==> src/rtl/uart_tx_pkg.sv <==
// uart_tx_pkg
// Shared definitions for the parametrised UART transmitter:
//   - FSM state encoding (enum for readability, plain 3-bit constants for the FSM)
//   - parity type encoding
//   - frame_len(): cycles a frame occupies the line, used by checkers/scoreboards
package uart_tx_pkg;

    typedef enum logic [2:0] {
        IDLE   = 3'd0,
        START  = 3'd1,
        DATA   = 3'd2,
        PARITY = 3'd3,
        STOP   = 3'd4
    } tx_state_e;

    localparam logic [2:0] ST_IDLE   = 3'd0;
    localparam logic [2:0] ST_START  = 3'd1;
    localparam logic [2:0] ST_DATA   = 3'd2;
    localparam logic [2:0] ST_PARITY = 3'd3;
    localparam logic [2:0] ST_STOP   = 3'd4;

    localparam logic PAR_EVEN = 1'b0;
    localparam logic PAR_ODD  = 1'b1;

    // Start + data + optional parity + one or two stop bits, in clk cycles.
    function automatic int unsigned frame_len(input int unsigned data_w,
                                              input int unsigned clks_per_bit,
                                              input logic        par_en,
                                              input logic        stop2);
        return (32'd2 + data_w + {31'd0, par_en} + {31'd0, stop2}) * clks_per_bit;
    endfunction

endpackage

==> src/rtl/uart_tx_fifo.sv <==
// uart_tx_fifo
// Synchronous single-clock FIFO queueing words (data + framing config) ahead
// of the serializer. Read data is the current head (show-ahead), so the
// consumer samples rd_data in the same cycle it asserts rd_en.
// Ports:
//   clk, reset      rising-edge clock, synchronous active-high reset
//   wr_en, wr_data  push (ignored when full)
//   rd_en, rd_data  pop (ignored when empty); rd_data is the head word
//   full, empty     occupancy flags
//   count           words stored, 0..DEPTH
module uart_tx_fifo
    import uart_tx_pkg::*;
#(
    parameter int W     = 11,
    parameter int DEPTH = 4,
    parameter int CNT_W = $clog2(DEPTH) + 1
) (
    input  logic             clk,
    input  logic             reset,
    input  logic             wr_en,
    input  logic [W-1:0]     wr_data,
    input  logic             rd_en,
    output logic [W-1:0]     rd_data,
    output logic             full,
    output logic             empty,
    output logic [CNT_W-1:0] count
);

    localparam int PW = $clog2(DEPTH);

    logic [W-1:0]  mem [DEPTH];
    logic [PW-1:0] wr_ptr;
    logic [PW-1:0] rd_ptr;
    logic          do_wr;
    logic          do_rd;

    assign full  = (count == CNT_W'(DEPTH));
    assign empty = (count == '0);
    assign do_wr = wr_en && !full;
    assign do_rd = rd_en && !empty;

    assign rd_data = mem[rd_ptr];

    // Storage needs no reset: count gates every read.
    always_ff @(posedge clk) begin
        if (do_wr) mem[wr_ptr] <= wr_data;
    end

    // DEPTH is a power of two, so pointers wrap by natural overflow; the
    // count (one bit wider than the pointers) tells full from empty.
    always_ff @(posedge clk) begin
        if (reset) begin
            wr_ptr <= '0;
            rd_ptr <= '0;
            count  <= '0;
        end else begin
            if (do_wr) wr_ptr <= wr_ptr + 1'b1;
            if (do_rd) rd_ptr <= rd_ptr + 1'b1;
            case ({do_wr, do_rd})
                2'b10:   count <= count + 1'b1;
                2'b01:   count <= count - 1'b1;
                default: count <= count;
            endcase
        end
    end

endmodule

==> src/rtl/uart_tx_param.sv <==
// uart_tx_param
// Buffered, parametrised UART transmitter. Words are queued together with
// their own framing (parity enable/type, stop-bit count) and sent LSB first.
// Ports:
//   clk, reset   rising-edge clock, synchronous active-high reset
//   DATA_VALID   producer offers {STOP2, PAR_TYP, PAR_EN, P_DATA}
//   DATA_READY   queue not full; write happens on DATA_VALID && DATA_READY
//   FIFO_COUNT   words waiting (frame on the line not included)
//   TX_OUT       serial line, idle high
//   Busy         a frame is on the line
// DATA_W legal 5..9, CLKS_PER_BIT >= 1, FIFO_DEPTH power of two >= 2.
module uart_tx_param
    import uart_tx_pkg::*;
#(
    parameter int DATA_W       = 8,
    parameter int CLKS_PER_BIT = 16,
    parameter int FIFO_DEPTH   = 4
) (
    input  logic                          clk,
    input  logic                          reset,
    input  logic                          DATA_VALID,
    input  logic [DATA_W-1:0]             P_DATA,
    input  logic                          PAR_EN,
    input  logic                          PAR_TYP,
    input  logic                          STOP2,
    output logic                          DATA_READY,
    output logic [$clog2(FIFO_DEPTH):0]   FIFO_COUNT,
    output logic                          TX_OUT,
    output logic                          Busy
);

    localparam int FW = DATA_W + 3;
    localparam int CW = (CLKS_PER_BIT > 1) ? $clog2(CLKS_PER_BIT) : 1;
    localparam logic [CW-1:0] CLK_LAST  = CW'(CLKS_PER_BIT - 1);
    localparam logic [3:0]    DATA_LAST = 4'(DATA_W - 1);

    // FIFO word layout: {stop2, par_typ, par_en, data}
    logic [FW-1:0]     fifo_wdata;
    logic [FW-1:0]     fifo_rdata;
    logic              fifo_full;
    logic              fifo_empty;
    logic              pop;

    logic [DATA_W-1:0] head_data;
    logic              head_pen;
    logic              head_typ;
    logic              head_stop2;

    logic [2:0]        state;
    logic [CW-1:0]     clk_cnt;
    logic [3:0]        bit_cnt;
    logic [DATA_W-1:0] shreg;
    logic              par_bit;
    logic              cfg_pen;
    logic              cfg_stop2;

    logic              bit_done;
    logic              stop_done;

    assign fifo_wdata = {STOP2, PAR_TYP, PAR_EN, P_DATA};

    uart_tx_fifo #(
        .W     (FW),
        .DEPTH (FIFO_DEPTH)
    ) u_fifo (
        .clk     (clk),
        .reset   (reset),
        .wr_en   (DATA_VALID),
        .wr_data (fifo_wdata),
        .rd_en   (pop),
        .rd_data (fifo_rdata),
        .full    (fifo_full),
        .empty   (fifo_empty),
        .count   (FIFO_COUNT)
    );

    // Ready reflects the registered full flag, so a pop in a full cycle only
    // frees a slot from the next cycle on.
    assign DATA_READY = !fifo_full;

    assign head_data  = fifo_rdata[DATA_W-1:0];
    assign head_pen   = fifo_rdata[DATA_W];
    assign head_typ   = fifo_rdata[DATA_W+1];
    assign head_stop2 = fifo_rdata[DATA_W+2];

    assign bit_done  = (clk_cnt == CLK_LAST);
    // Last cycle of the last stop bit: bit_cnt counts stop bits 0 (and 1).
    assign stop_done = (state == ST_STOP) && bit_done &&
                       (bit_cnt == {3'b000, cfg_stop2});
    // Popping at stop_done chains frames with no idle cycle in between.
    assign pop = !fifo_empty && ((state == ST_IDLE) || stop_done);

    always_ff @(posedge clk) begin
        if (reset) begin
            state     <= ST_IDLE;
            clk_cnt   <= '0;
            bit_cnt   <= '0;
            shreg     <= '0;
            par_bit   <= 1'b0;
            cfg_pen   <= 1'b0;
            cfg_stop2 <= 1'b0;
        end else begin
            // Parity is computed from the whole word at load time, since the
            // shift register is consumed while the data bits go out.
            if (pop) begin
                shreg     <= head_data;
                par_bit   <= (^head_data) ^ (head_typ == PAR_ODD);
                cfg_pen   <= head_pen;
                cfg_stop2 <= head_stop2;
            end

            case (state)
                ST_IDLE: begin
                    if (pop) begin
                        state   <= ST_START;
                        clk_cnt <= '0;
                        bit_cnt <= '0;
                    end
                end

                ST_START: begin
                    if (bit_done) begin
                        state   <= ST_DATA;
                        clk_cnt <= '0;
                        bit_cnt <= '0;
                    end else begin
                        clk_cnt <= clk_cnt + 1'b1;
                    end
                end

                ST_DATA: begin
                    if (bit_done) begin
                        clk_cnt <= '0;
                        shreg   <= shreg >> 1;
                        if (bit_cnt == DATA_LAST) begin
                            state   <= cfg_pen ? ST_PARITY : ST_STOP;
                            bit_cnt <= '0;
                        end else begin
                            bit_cnt <= bit_cnt + 1'b1;
                        end
                    end else begin
                        clk_cnt <= clk_cnt + 1'b1;
                    end
                end

                ST_PARITY: begin
                    if (bit_done) begin
                        state   <= ST_STOP;
                        clk_cnt <= '0;
                        bit_cnt <= '0;
                    end else begin
                        clk_cnt <= clk_cnt + 1'b1;
                    end
                end

                ST_STOP: begin
                    if (bit_done) begin
                        clk_cnt <= '0;
                        if (stop_done) begin
                            state   <= fifo_empty ? ST_IDLE : ST_START;
                            bit_cnt <= '0;
                        end else begin
                            bit_cnt <= bit_cnt + 1'b1;
                        end
                    end else begin
                        clk_cnt <= clk_cnt + 1'b1;
                    end
                end

                default: begin
                    state   <= ST_IDLE;
                    clk_cnt <= '0;
                    bit_cnt <= '0;
                end
            endcase
        end
    end

    always_comb begin
        TX_OUT = 1'b1;
        case (state)
            ST_START:  TX_OUT = 1'b0;
            ST_DATA:   TX_OUT = shreg[0];
            ST_PARITY: TX_OUT = par_bit;
            default:   TX_OUT = 1'b1;
        endcase
    end

    assign Busy = (state != ST_IDLE);

endmodule

==> config.mk <==
export PLATFORM = ihp-sg13g2
export DESIGN_NAME = uart_tx_param
export DESIGN_NICKNAME = d
export VERILOG_FILES = /design/src/rtl/uart_tx_pkg.sv /design/src/rtl/uart_tx_fifo.sv /design/src/rtl/uart_tx_param.sv
export SDC_FILE = /design/constraint.sdc
export NUM_CORES = 1
export LEC_CHECK = 0
export ABC_AREA = 1
export BUFFER_PORTS_ARGS = -buffer_cell sg13g2_buf_2
export CORE_AREA = 18 18 152 155
export DETAILED_ROUTE_END_ITERATION = 6
export DIE_AREA = 0 0 170 173
export PLACE_DENSITY = 0.61
export SKIP_CTS_REPAIR_TIMING = 1
export SKIP_LAST_GASP = 1
export SLEW_MARGIN = 30
export SYNTH_ARGS = -nofsm -noshare
export SYNTH_HDL_FRONTEND = slang
export SYNTH_HIERARCHICAL = 1
export SYNTH_SLANG_ARGS = --single-unit
==> constraint.sdc <==
create_clock -name clk -period 1.9 [get_ports clk]
set_input_delay 0 -clock clk [delete_from_list [all_inputs] [get_ports clk]]
set_output_delay 0 -clock clk [all_outputs]
set_load 0.005 [all_outputs]
# ---- Word-level counts from Yosys, hierarchy flattened
# Memory sizes are Yosys's and may differ from the RTL's. A register that Yosys moved wholly into a read port is not among the register bits.
# Index checks and enable logic that the tools add are counted.
dict set report word_totals {
  regBits 29
  ram_bits 44
  inputBits 14
  word_cells 81
  memories 1
}
# memory depth word_bits read_ports rd_ports_with_merged_regs write_ports line
set mem_list {}
lappend mem_list {u_fifo.mem 4 11 1 1 1 uart_tx_fifo.sv:31} ;# logic [W-1:0] mem [DEPTH];
dict set report classes {
  n_addsub 6
  n_eq_ne 18
  n_mux 28
  bitwise 1
  reduce_logical 17
}
# operator count
set op_table {}
lappend op_table {{$mux W4} 7}
lappend op_table {{$mux W3} 8}
lappend op_table {{$mux W8} 3}
lappend op_table {{$pmux W4 S4} 1}
lappend op_table {{$pmux W3 S5} 1}
lappend op_table {{$ne A2 B2 Y1 const B} 6}
lappend op_table {{$add A4 B1 Y4 const B} 2}
lappend op_table {{$pmux W4 S2} 1}
lappend op_table {{$reduce_xor A8 Y1} 1}
lappend op_table {{$reduce_and A7 Y1} 1}
lappend op_table {{$eq A3 B2 Y1 const B} 2}
lappend op_table {{$eq A3 B3 Y1 const B} 2}
lappend op_table {{$logic_not A3 Y1} 2}
lappend op_table {{$pmux W3 S2} 1}
lappend op_table {{$logic_and A1 B1 Y1} 5}
lappend op_table {{$add A2 B1 Y2 const B} 2}
lappend op_table {{$eq A4 B1 Y1} 1}
lappend op_table {{$eq A4 B3 Y1 const B} 1}
lappend op_table {{$eq A4 B4 Y1 const B} 1}
lappend op_table {{$mux W2} 2}
lappend op_table {{$ne A2 B1 Y1 const B} 2}
lappend op_table {{$reduce_and A4 Y1} 1}
lappend op_table {{$reduce_or A4 Y1} 1}
lappend op_table {{$add A3 B1 Y3 const B} 1}
lappend op_table {{other kinds (12)} 15}

# ---- Longest topological paths before layout
# Gate-level depths: netlist (run 1).
dict set report logic_depth {
  ltp_word 8
  depth_mapped 14
}

# ---- By module
# Netlist (run 1), hierarchy kept.
# module instances cells_per_inst area_per_inst_um2
set modules_own_cells {}
lappend modules_own_cells {uart_tx_fifo 1 279 4477.5}
lappend modules_own_cells {uart_tx_param 1 190 2511.1}

# ---- Worst setup path before layout (run 1)
# OpenSTA, ideal clock, no wires.
dict set report synth_path {
  kind {reg-to-reg}
  start {register (tool-made name)}
  end {register par_bit}
  arrival_ps 1142
  t_required_ps 1780
  path_slack_ps 638
  path_stages_with_launch 14
  path_buffers 2
  period_less_slack_ps 1262
  cell_sequence {dfrbpq_1 > buf_1 > inv_1 > buf_1 > nand2_1 > a22oi_1 > xor2_1 > nand2_1 > nand2_1 > nand2b_1 > nand3_1 > nand2_1 > nor2_1 > nor2_1}
}
# element line
set synth_lines {}
lappend synth_lines {{end signal: assignment} uart_tx_param.sv:107} ;# par_bit <= (^head_data) ^ (head_typ == PAR_ODD);
lappend synth_lines {{end: declaration} uart_tx_param.sv:53} ;# logic par_bit;

==> metrics, run 1 <==
initial cell density of the core 38.5%; failing checks max-fanout violations; CTS clk-pin slew, worst paths 0.03 ns; Setup-failing EPs final 0; nets@finish 615; Clock power frac 20.0%; Metal2 usage 13.9%; post-route cell area 8320 um^2; Hold Startpoint reset; Overflow after GRT 0; Leak 652 nW; arrival time at the worst endpoint 1.76 ns; routability cong. 0.465; worst slack, placed 0.392 ns; Clock Latency Late Sink 0.34 ns; H-tree Lvls 4; Syn Area/Cell 14.9 um^2; Int Pwr 0.00393 W; CP endpoint kind flop; Rel. slew slack 84.2%; CP Class flop to flop; clock buffer count from CTS 17; grt Metal4 use 0%; # port buffers 19; I/O pins 20; post-detail-place hpwl 8800 um; PnR Total Power 0.00538 W; CTS Buffer Depth 2; Worst Tran Pin Value 0.395 ns; peak fanout along the critical path 8; final-layout fill cell count 1,098; initial antenna violation count 0; pin count of the biggest net entering global routing 17; Hold WC Path Type primary input to flop; CTS tree built; setup TNS 0 ns; Mapped Cells 469; TAP cells 0; all-layer global routing usage 5.73%; Syn. warnings 4; GRT busiest layer Metal2; Chip Width 170 um; fin crit share 80.5%; DR pass1 iterations 4; fmax 0.654 GHz; Flop pwr share 55.1%; outcome finished with violations; RSZ-0062 raised after global routing no; die area 29,400 um^2; Net Sw Frac 26.9%; max-fanout violation count 1; footprint of the multi-input gates 2840 um^2; Antenna Cells 0; via count of the first global-routing pass 3,277; Critical Path Start Type flop; Seq/Total Area, Yosys 52.6%; required time of the critical path 2.13 ns; Iter 0 DRT Violations 199; Min Clock Period, post-route 1.53 ns; share of cells above drive strength 1 10.6%; setup ws final 0.371 ns; worst clock skew 0.00288 ns; placed inst area 7690 um^2; Final Util 45.8%; Combinational Power Share 24.9%; drt wl/cell 19.2 um; most frequent cells in the layout nand2_1 (110), dfrbpq_1 (75), tiehi (75), o21ai_1 (54), inv_1 (47); CTS Sinks 75; Max Cap Viol 0; Die Y-Extent 173 um; Area Overhead vs Synth 19.1%; final hold violation count 0; Slew Viols, Final 0; maximum vdd drop 6830 uV; Pwr Density 646 nW/um^2; post-route DRC violation count 0; Post-DRT Antenna Nets 0; commonest non-fill, non-tap cell in the layout nand2_1; Root Driver buf_4; register area 3670 um^2; Yosys reg bits 75; global-route wire length before repair 19,200 um; Vias 3,226; final wirelength 11,600 um; number of distinct library cells after synthesis 25; FP Rows 36; P_sw 0.00145 W; Metal3 Use GR 9.50%; routed vias/inst 5.34; core area 18,200 um^2; Synth Cell Area 6990 um^2
## routing by layer
| layer | wire [um] | vias up |
|---|---|---|
| Metal1 | - | 1771 |
| Metal2 | 6180 | 1409 |
| Metal3 | 5200 | 46 |
| Metal4 | 223 | 0 |
| Metal5 | 0 | - |
## stage by stage
| stage | hold slack (ns) | instances |
|---|---|---|
| global route | 0.175 | 604 |
| floorplan | 0.0527 | 542 |
| detailed placement | 0.174 | 569 |
| finish | 0.187 | 604 |
| CTS | -0.190 | 591 |
| global placement | 0.173 | 569 |
## worst max-delay path: stages (launching register included)
cell      delay [ns]
dfrbpq_1        0.21
inv_1           0.13
buf_1           0.15
buf_1           0.17
nand2_1         0.08
a22oi_1         0.14
xnor2_1         0.13
inv_1           0.05
nand2_1         0.04
nand3_1         0.11
nand3_1         0.07
nand2_1         0.05
nor2_1          0.06
nor2_1          0.03
## cells in the mapped netlist
cell      count  area share (%)
nor2_1       32             3.3
nand2_1     110              11
a21oi_2       2            0.42
nand3b_1      1            0.18
inv_1        42             3.3
nand2b_1      2            0.26
nor3_1       14             1.8
and2_1        1            0.13
nor2_2        9             1.4
nor2b_1      11             1.4
a21oi_1      42             5.5
nor4_1        2            0.31
xnor2_1       9             1.9
tiehi         2            0.21
xor2_1        2            0.42
a22oi_1      12             1.9
dfrbpq_1     75              53
nand2_2      12             1.9
nand4_1       1            0.16
buf_1         9            0.93
o21ai_1      54             7.0
nand3_1      10             1.3
buf_2         4            0.52
buf_4         7             1.5
inv_2         4            0.42
## state kept, by name, indices dropped and copies added, names as in the netlist, named ones only
name / count
shreg: 8
u_fifo/rd_ptr: 2
clk_cnt: 4
par_bit: 1
u_fifo/wr_ptr: 2
cfg_stop2: 1
bit_cnt: 4
state: 3
cfg_pen: 1
u_fifo/mem: 44
u_fifo/count: 3
## cell type report
cell class	instances	share of cell area [%]
clock buffers	17	4.71
clock inverters	5	0.327
tie cells	75	6.54
multi-input cells	326	34.1
flip-flops and latches	75	44.1
inverters	46	3.10
repair buffers	60	7.08
## worst paths after layout
kind	to	slack, ns	depth (start not counted)
worst max-delay path	par_bit	0.37	13
worst min-delay path	flop	0.19	3
worst max register to register	par_bit	0.37	13
worst min register to register	u_fifo/mem[2][9]	0.29	2
## kinds of logic (layout without fill, tap and decap cells)
group,count (synthesis),after routing,synth area share [%]
other cells,2,75,0.208
compound gates,110,110,14.7
flops,75,75,52.6
buf+inv,66,128,6.59
simple gates,205,205,23.6
xor+xnor,11,11,2.28
## power by group through the flow
stage / registers [W] / logic (W) / clock network, W
6_report: 0.00297 / 0.00134 / 0.00108
4_1_cts: 0.00297 / 0.00132 / 0.00110
3_3_place_gp: 0.00299 / 0.00128 / 0
2_1_floorplan: 0.00292 / 0.00102 / 0
3_5_place_dp: 0.00299 / 0.00132 / 0
5_1_grt: 0.00301 / 0.00154 / 0.00117
Note: power is estimated with default switching activity, not from simulation.
==> run 2: changes to the inputs <==
--- a/config.mk
+++ b/config.mk
@@ -5,12 +5,12 @@
 export SDC_FILE = /design/constraint.sdc
 export NUM_CORES = 1
 export LEC_CHECK = 0
-export ABC_AREA = 1
+export ABC_AREA = 0
 export BUFFER_PORTS_ARGS = -buffer_cell sg13g2_buf_2
 export CORE_AREA = 18 18 152 155
 export DETAILED_ROUTE_END_ITERATION = 6
 export DIE_AREA = 0 0 170 173
-export PLACE_DENSITY = 0.61
+export PLACE_DENSITY = 0.63
 export SKIP_CTS_REPAIR_TIMING = 1
 export SKIP_LAST_GASP = 1
 export SLEW_MARGIN = 30
==> constraint.sdc (replaced) <==
create_clock -name clk -period 1.3 [get_ports clk]
set_input_delay 0 -clock clk [delete_from_list [all_inputs] [get_ports clk]]
set_output_delay 0 -clock clk [all_outputs]
set_load 0.005 [all_outputs]
==> metrics, run 2 <==
CP Class flop to flop (unchanged); placed insts 454 (was 569); Setup-failing EPs final 0 (unchanged); top_reg_cell synth dfrbpq_1 (unchanged); routed vias/inst 5.55 (was 5.34); Yosys top cell area share 52.7% (was 52.6%); Synth area leader dfrbpq_1 (unchanged); pin count of the biggest net entering global routing 17 (unchanged); count leader, synth dfrbpq_1 (was nand2_1); DR top layer Metal4 (unchanged); CTS Sinks 75 (unchanged); maximum vdd drop 11,900 uV (was 6830 uV); Critical Path Start Type flop (unchanged); Slew Viols, Final 0 (unchanged); Antenna Cells 0 (unchanged); Area Overhead vs Synth 24.6% (was 19.1%); Vias 2,826 (was 3,226); Pwr Density 773 nW/um^2 (was 646 nW/um^2); Metal2 WL 6360 um (was 6180 um); CTS Buffer Depth 2 (unchanged); I/O pins 20 (unchanged); Hold WC Path Type primary input to flop (unchanged); dominant cells by area after synthesis dfrbpq_1 (53%), mux2_1 (12%), mux4_1 (6.0%), a221oi_1 (2.5%), nand2_1 (2.5%) (was dfrbpq_1 (53%), nand2_1 (11%), o21ai_1 (7.0%), a21oi_1 (5.5%), nor2_1 (3.3%)); Die Y-Extent 173 um (unchanged); CP Cell Sequence and4_1 > buf_1 > nand4_1 > nand4_1 > buf_2 > buf_1 > nand4_1 > a21oi_1 (was inv_1 > buf_1 > buf_1 > nand2_1 > a22oi_1 > xnor2_1 > inv_1 > nand2_1 > nand3_1 > nand3_1 > nand2_1 > nor2_1 > nor2_1); die area 29,400 um^2 (unchanged); commonest non-fill, non-tap cell in the layout tiehi (was nand2_1); post-detail-place hpwl 8460 um (was 8800 um); peak fanout along the critical path 6 (was 8); WP buf/inv 3 (was 4); Overflow after GRT 0 (unchanged); H-tree Lvls 4 (unchanged); cell family with most CP delay simple AND/OR/NAND/NOR gates (was buffers and inverters); DR pass1 iterations 4 (unchanged); Yosys reg bits 75 (unchanged); max incr delay on CP 0.21 ns (about the same); post-route cell area 8690 um^2 (was 8320 um^2); worst clock skew 0.00432 ns (was 0.00288 ns); final wirelength 11,100 um (was 11,600 um); Min Clock Period, post-route 1.25 ns (was 1.53 ns); fmax 0.797 GHz (was 0.654 GHz); fin cells 509 (was 604); RSZ-0062 raised after global routing yes (was no); FP Rows 36 (unchanged); final hold violation count 0 (unchanged); Metal3 wire len 4490 um (was 5200 um); # port buffers 19 (unchanged); arrival time at the worst endpoint 1.46 ns (was 1.76 ns); largest reg by FF count u_fifo/mem (unchanged); CTS tree built (unchanged); TAP cells 0 (unchanged); outcome finished with violations (unchanged); Root Driver buf_4 (unchanged); Seq/Total Area, Yosys 52.7% (was 52.6%); initial antenna violation count 0 (unchanged); Worst Tran Pin Value 0.272 ns (was 0.395 ns); Syn Area/Cell 20.7 um^2 (was 14.9 um^2); number of distinct library cells after synthesis 37 (was 25); via count of the first global-routing pass 2,847 (was 3,277); Mapped Cells 337 (was 469); nets@finish 510 (was 615); Regs by FF count u_fifo/mem x44, shreg x8 (unchanged); fin crit share 96.5% (was 80.5%); routability cong. 0.462 (was 0.465); Max Cap Viol 0 (unchanged); Synth top cells by count dfrbpq_1 (75), mux2_1 (45), nand2_1 (24) (was nand2_1 (110), dfrbpq_1 (75), o21ai_1 (54)); routed length on Metal4 300 um (was 223 um); cell repeated most along the worst path nand4_1 (was nand2_1); placed inst area 7860 um^2 (was 7690 um^2); Chip Width 170 um (unchanged); max-fanout violation count 1 (unchanged); initial cell density of the core 38.4% (was 38.5%); required time of the critical path 1.51 ns (was 2.13 ns); post-route DRC violation count 0 (unchanged); Iter 0 DRT Violations 113 (was 199); clock buffer count from CTS 17 (unchanged); global-route wire length before repair 17,600 um (was 19,200 um); failing checks max-fanout violations (unchanged); CP endpoint kind flop (unchanged); Leak 638 nW (was 652 nW); Post-DRT Antenna Nets 0 (unchanged); Synth Cell Area 6980 um^2 (was 6990 um^2); core area 18,200 um^2 (unchanged); Largest register FFs 44 (unchanged); all-layer global routing usage 5.31% (was 5.73%); most frequent cells in the layout tiehi (75), dfrbpq_1 (66), buf_1 (53), mux2_1 (45), buf_2 (26) (was nand2_1 (110), dfrbpq_1 (75), tiehi (75), o21ai_1 (54), inv_1 (47)); Clock Latency Late Sink 0.33 ns (was 0.34 ns); drt wl/cell 21.9 um (was 19.2 um); Rel. slew slack 89.1% (was 84.2%); Syn. warnings 4 (unchanged); share of cells above drive strength 1 15.1% (was 10.6%); final-layout fill cell count 1,059 (was 1,098); CTS clk-pin slew, worst paths 0.03 ns (about the same); Max stage delay cell, worst path dfrbpq_2 (was dfrbpq_1)
[run 2: changes by cell type in the layout (fill, tap and decap cells not counted), moves of 11 or more]
cell,previous run,this run
inv_1,47,21
a21oi_1,42,18
nor2_1,32,19
o21ai_1,54,14
mux4_1,0,11
a221oi_1,0,12
nand2_1,110,24
buf_1,27,53
mux2_1,0,45
nand2_2,12,0
[run 2: final timing paths]
path,slack (ns),cells past startpoint,startpoint,endpoint
worst max-delay path,0.05,8,clk_cnt[2],state[0]
worst max register to register,0.05,8,clk_cnt[2],state[0]
worst min-delay path,0.21,3,reset,state[2]
worst min register to register,0.30,2,shreg[5],shreg[4]
[run 2: where the power goes]
part	switching, W	internal (W)
Sequential	0.000196	0.00382
Clock	0.000637	0.00102
Combinational	0.000434	0.000609
Total	0.00127	0.00546
[run 2: final cells by class]
type / instances / area (um^2) / area share, %
clock buffers: 27 / 464 / 5.34
clock inverters: 5 / 27.2 / 0.313
inverters: 17 / 98.0 / 1.13
multi-input cells: 221 / 2960 / 34.1
flip-flops and latches: 75 / 3690 / 42.4
tie cells: 75 / 544 / 6.26
repair buffers: 89 / 907 / 10.4
[run 2: tightest hold or removal path, delay by kind of cell]
| kind | cells | cell delay [ns] |
|---|---|---|
| buffers and inverters | 2 | 0.46 |
| AND/OR/NAND/NOR | 1 | 0.04 |
[run 2: logic make-up after synthesis]
group,synth area share (%)
AOI/OAI and AO/OA,7.43
xor gates and xnor gates,3.33
buffers and inverters,5.25
DFF,52.7
muxes,18.3
other,0.208
and+or+nand+nor,12.8
[run 2: per-layer routing]
layer	GRT usage, %	vias to the layer above
Metal2	14.1	1244
Metal1	-	1530
Metal3	7.83	52
Metal4	0	0
Metal5	0	-
[run 2: stage by stage]
stage          utilization, %  setup slack (ns)  power [W]  hold slack (ns)  setup TNS (ns)
6_report                 47.9            0.0458    0.00672            0.212               0
5_1_grt                  47.9           -0.0341    0.00701            0.204         -0.0897
4_1_cts                  46.0           -0.0279    0.00670           -0.164         -0.0384
3_5_place_dp             43.3           -0.0135    0.00502            0.191         -0.0135
3_3_place_gp             43.3            0.0320    0.00500            0.195               0
2_1_floorplan               -           -0.0661    0.00478           0.0527          -0.154
==> run 3: changes to the inputs <==
--- a/config.mk
+++ b/config.mk
@@ -7,9 +7,9 @@
 export LEC_CHECK = 0
 export ABC_AREA = 0
 export BUFFER_PORTS_ARGS = -buffer_cell sg13g2_buf_2
-export CORE_AREA = 18 18 152 155
+export CORE_AREA = 18 18 172 137
 export DETAILED_ROUTE_END_ITERATION = 6
-export DIE_AREA = 0 0 170 173
+export DIE_AREA = 0 0 190 155
 export PLACE_DENSITY = 0.63
 export SKIP_CTS_REPAIR_TIMING = 1
 export SKIP_LAST_GASP = 1
==> metrics, run 3 (synthesized netlist as in run 2, its figures left out) <==
Vias 2,833 (was 2,826); post-route DRC violation count 0 (unchanged); CTS tree built (unchanged); I/O pins 20 (unchanged); Antenna Cells 0 (unchanged); largest reg by FF count u_fifo/mem (unchanged); Max Cap Viol 0 (unchanged); fmax 0.800 GHz (was 0.797 GHz); # port buffers 19 (unchanged); final-layout fill cell count 996 (was 1,059); Critical R2R Capture par_bit (was state[0]); cell family with most CP delay multiplexers (was simple AND/OR/NAND/NOR gates); peak fanout along the critical path 5 (was 6); DR pass1 iterations 4 (unchanged); Hold Startpoint DATA_VALID (was reset); RSZ-0062 raised after global routing yes (unchanged); Chip Width 190 um (was 170 um); CTS Buffer Depth 2 (unchanged); Leak 620 nW (was 638 nW); depth of the most critical reg-to-reg path 7 (was 8); commonest non-fill, non-tap cell in the layout tiehi (unchanged); FP Rows 31 (was 36); cell repeated most along the worst path xnor2_1 (was nand4_1); PnR Total Power 0.00781 W (was 0.00672 W); Die Y-Extent 155 um (was 173 um); Area Overhead vs Synth 30.3% (was 24.6%); TAP cells 0 (unchanged); Slew Viols, Final 0 (unchanged); max-fanout violation count 1 (unchanged); Regs by FF count u_fifo/mem x44, shreg x8 (unchanged); Overflow after GRT 0 (unchanged); WP buf/inv 1 (was 3); CP Cell Sequence buf_8 > mux4_1 > xnor2_1 > xnor2_1 > xnor2_1 > mux2_1 > nand2b_1 (was and4_1 > buf_1 > nand4_1 > nand4_1 > buf_2 > buf_1 > nand4_1 > a21oi_1); routed vias/inst 5.51 (was 5.55); all-layer global routing usage 5.49% (was 5.31%); core area 18,000 um^2 (was 18,200 um^2); placed inst area 7880 um^2 (was 7860 um^2); R2R Setup Slk 0.05 ns (about the same); worst clock skew 0.00373 ns (was 0.00432 ns); Max stage delay cell, worst path mux4_1 (was dfrbpq_2); share of cells above drive strength 1 14.2% (was 15.1%); via count of the first global-routing pass 3,030 (was 2,847); Largest register FFs 44 (unchanged); final hold violation count 0 (unchanged); Post-DRT Antenna Nets 0 (unchanged); die area 29,500 um^2 (was 29,400 um^2); crit path to par_bit (was state[0]); Clock Latency Late Sink 0.29 ns (was 0.33 ns); CTS clk-pin slew, worst paths 0.03 ns (about the same); Hold WC Path Type primary input to flop (unchanged); initial antenna violation count 0 (unchanged); Hold Path Stages 4 (was 3); register area 3690 um^2 (about the same); maximum vdd drop 10,900 uV (was 11,900 uV); Root Driver buf_8 (was buf_4); arrival time at the worst endpoint 1.42 ns (was 1.46 ns); cell depth of the worst setup path 7 (was 8); CP endpoint kind flop (unchanged); CTS Sinks 75 (unchanged); Pwr Density 859 nW/um^2 (was 773 nW/um^2); Rel. slew slack 90.7% (was 89.1%); max incr delay on CP 0.26 ns (was 0.21 ns); global-route wire length before repair 18,500 um (was 17,600 um); failing checks max-fanout violations (unchanged); fin crit share 96.1% (was 96.5%); pin count of the biggest net entering global routing 17 (unchanged); Iter 0 DRT Violations 148 (was 113); outcome finished with violations (unchanged); Worst Tran Pin Value 0.233 ns (was 0.272 ns); Setup-failing EPs final 0 (unchanged); clock buffer count from CTS 17 (unchanged); H-tree Lvls 4 (unchanged); routability cong. 0.465 (was 0.462); setup ws final 0.0501 ns (was 0.0458 ns); Min Clock Period, post-route 1.25 ns (about the same); most frequent cells in the layout tiehi (75), dfrbpq_1 (68), buf_1 (59), mux2_1 (45) (was tiehi (75), dfrbpq_1 (66), buf_1 (53), mux2_1 (45), buf_2 (26)); nets@finish 515 (was 510); initial cell density of the core 38.8% (was 38.4%); post-route cell area 9090 um^2 (was 8690 um^2); post-detail-place hpwl 8670 um (was 8460 um); Hold WS 0.0652 ns (was 0.212 ns); drt wl/cell 22.6 um (was 21.9 um); CP Class flop to flop (unchanged); final wirelength 11,600 um (was 11,100 um); required time of the critical path 1.47 ns (was 1.51 ns); Critical Path Start Type flop (unchanged); worst slack, placed 0.0166 ns (was -0.0135 ns); footprint of the multi-input gates 2950 um^2 (was 2960 um^2)
==> run 3: changes by cell type in the layout (fill, tap and decap cells not counted), sizes merged <==
cell         previous run  this run
buf                   103       109
dlygate4sd3            13        12
==> run 3: per-layer routing <==
metal	part of all wire (%)	wire (um)	track usage [%]	vias to the layer above
Metal5	0	0	0	-
Metal4	1.2	141	0	0
Metal3	45	5240	9.64	37
Metal2	54	6240	12.7	1252
Metal1	-	-	-	1544
==> run 3: layout make-up <==
cell class	count	share of cell area, %
multi-input cells	221	32.4
inverters	17	1.08
clock buffers	27	9.04
flip-flops and latches	75	40.6
repair buffers	94	10.6
clock inverters	5	0.299
tie cells	75	5.99
==> run 3: through the flow <==
stage / util [%] / TNS, ns / std cells
finish: 50.5 / 0 / 514
global placement: 43.8 / 0 / 458
detailed placement: 43.8 / 0 / 458
CTS: 48.5 / -0.00650 / 490
floorplan: - / -0.154 / 410
global route: 50.5 / -0.148 / 514
==> run 3: worst min path at each step <==
stage	endpoint	slack (ns)
after CTS	clk_cnt[0]	-0.11
after floorplan	u_fifo/count[0]	0.05
after global routing	u_fifo/count[0]	0.06
final	u_fifo/count[0]	0.07
after global placement	clk_cnt[0]	0.20
after detailed placement	clk_cnt[2]	0.20
==> run 3: report_power, final <==
| part | internal (W) | total, W | switching (W) |
|---|---|---|---|
| clock | 0.00194 | 0.00273 | 0.000796 |
| combinational | 0.000616 | 0.00105 | 0.000438 |
| sequential | 0.00383 | 0.00402 | 0.000197 |
| total | 0.00638 | 0.00781 | 0.00143 |
==> run 3: worst register-to-register path, stage by stage (launching register included) <==
cell and delay (ns):
dfrbpq_2 0.20, buf_8 0.09, mux4_1 0.26, xnor2_1 0.11, xnor2_1 0.11, xnor2_1 0.11
mux2_1 0.18, nand2b_1 0.07
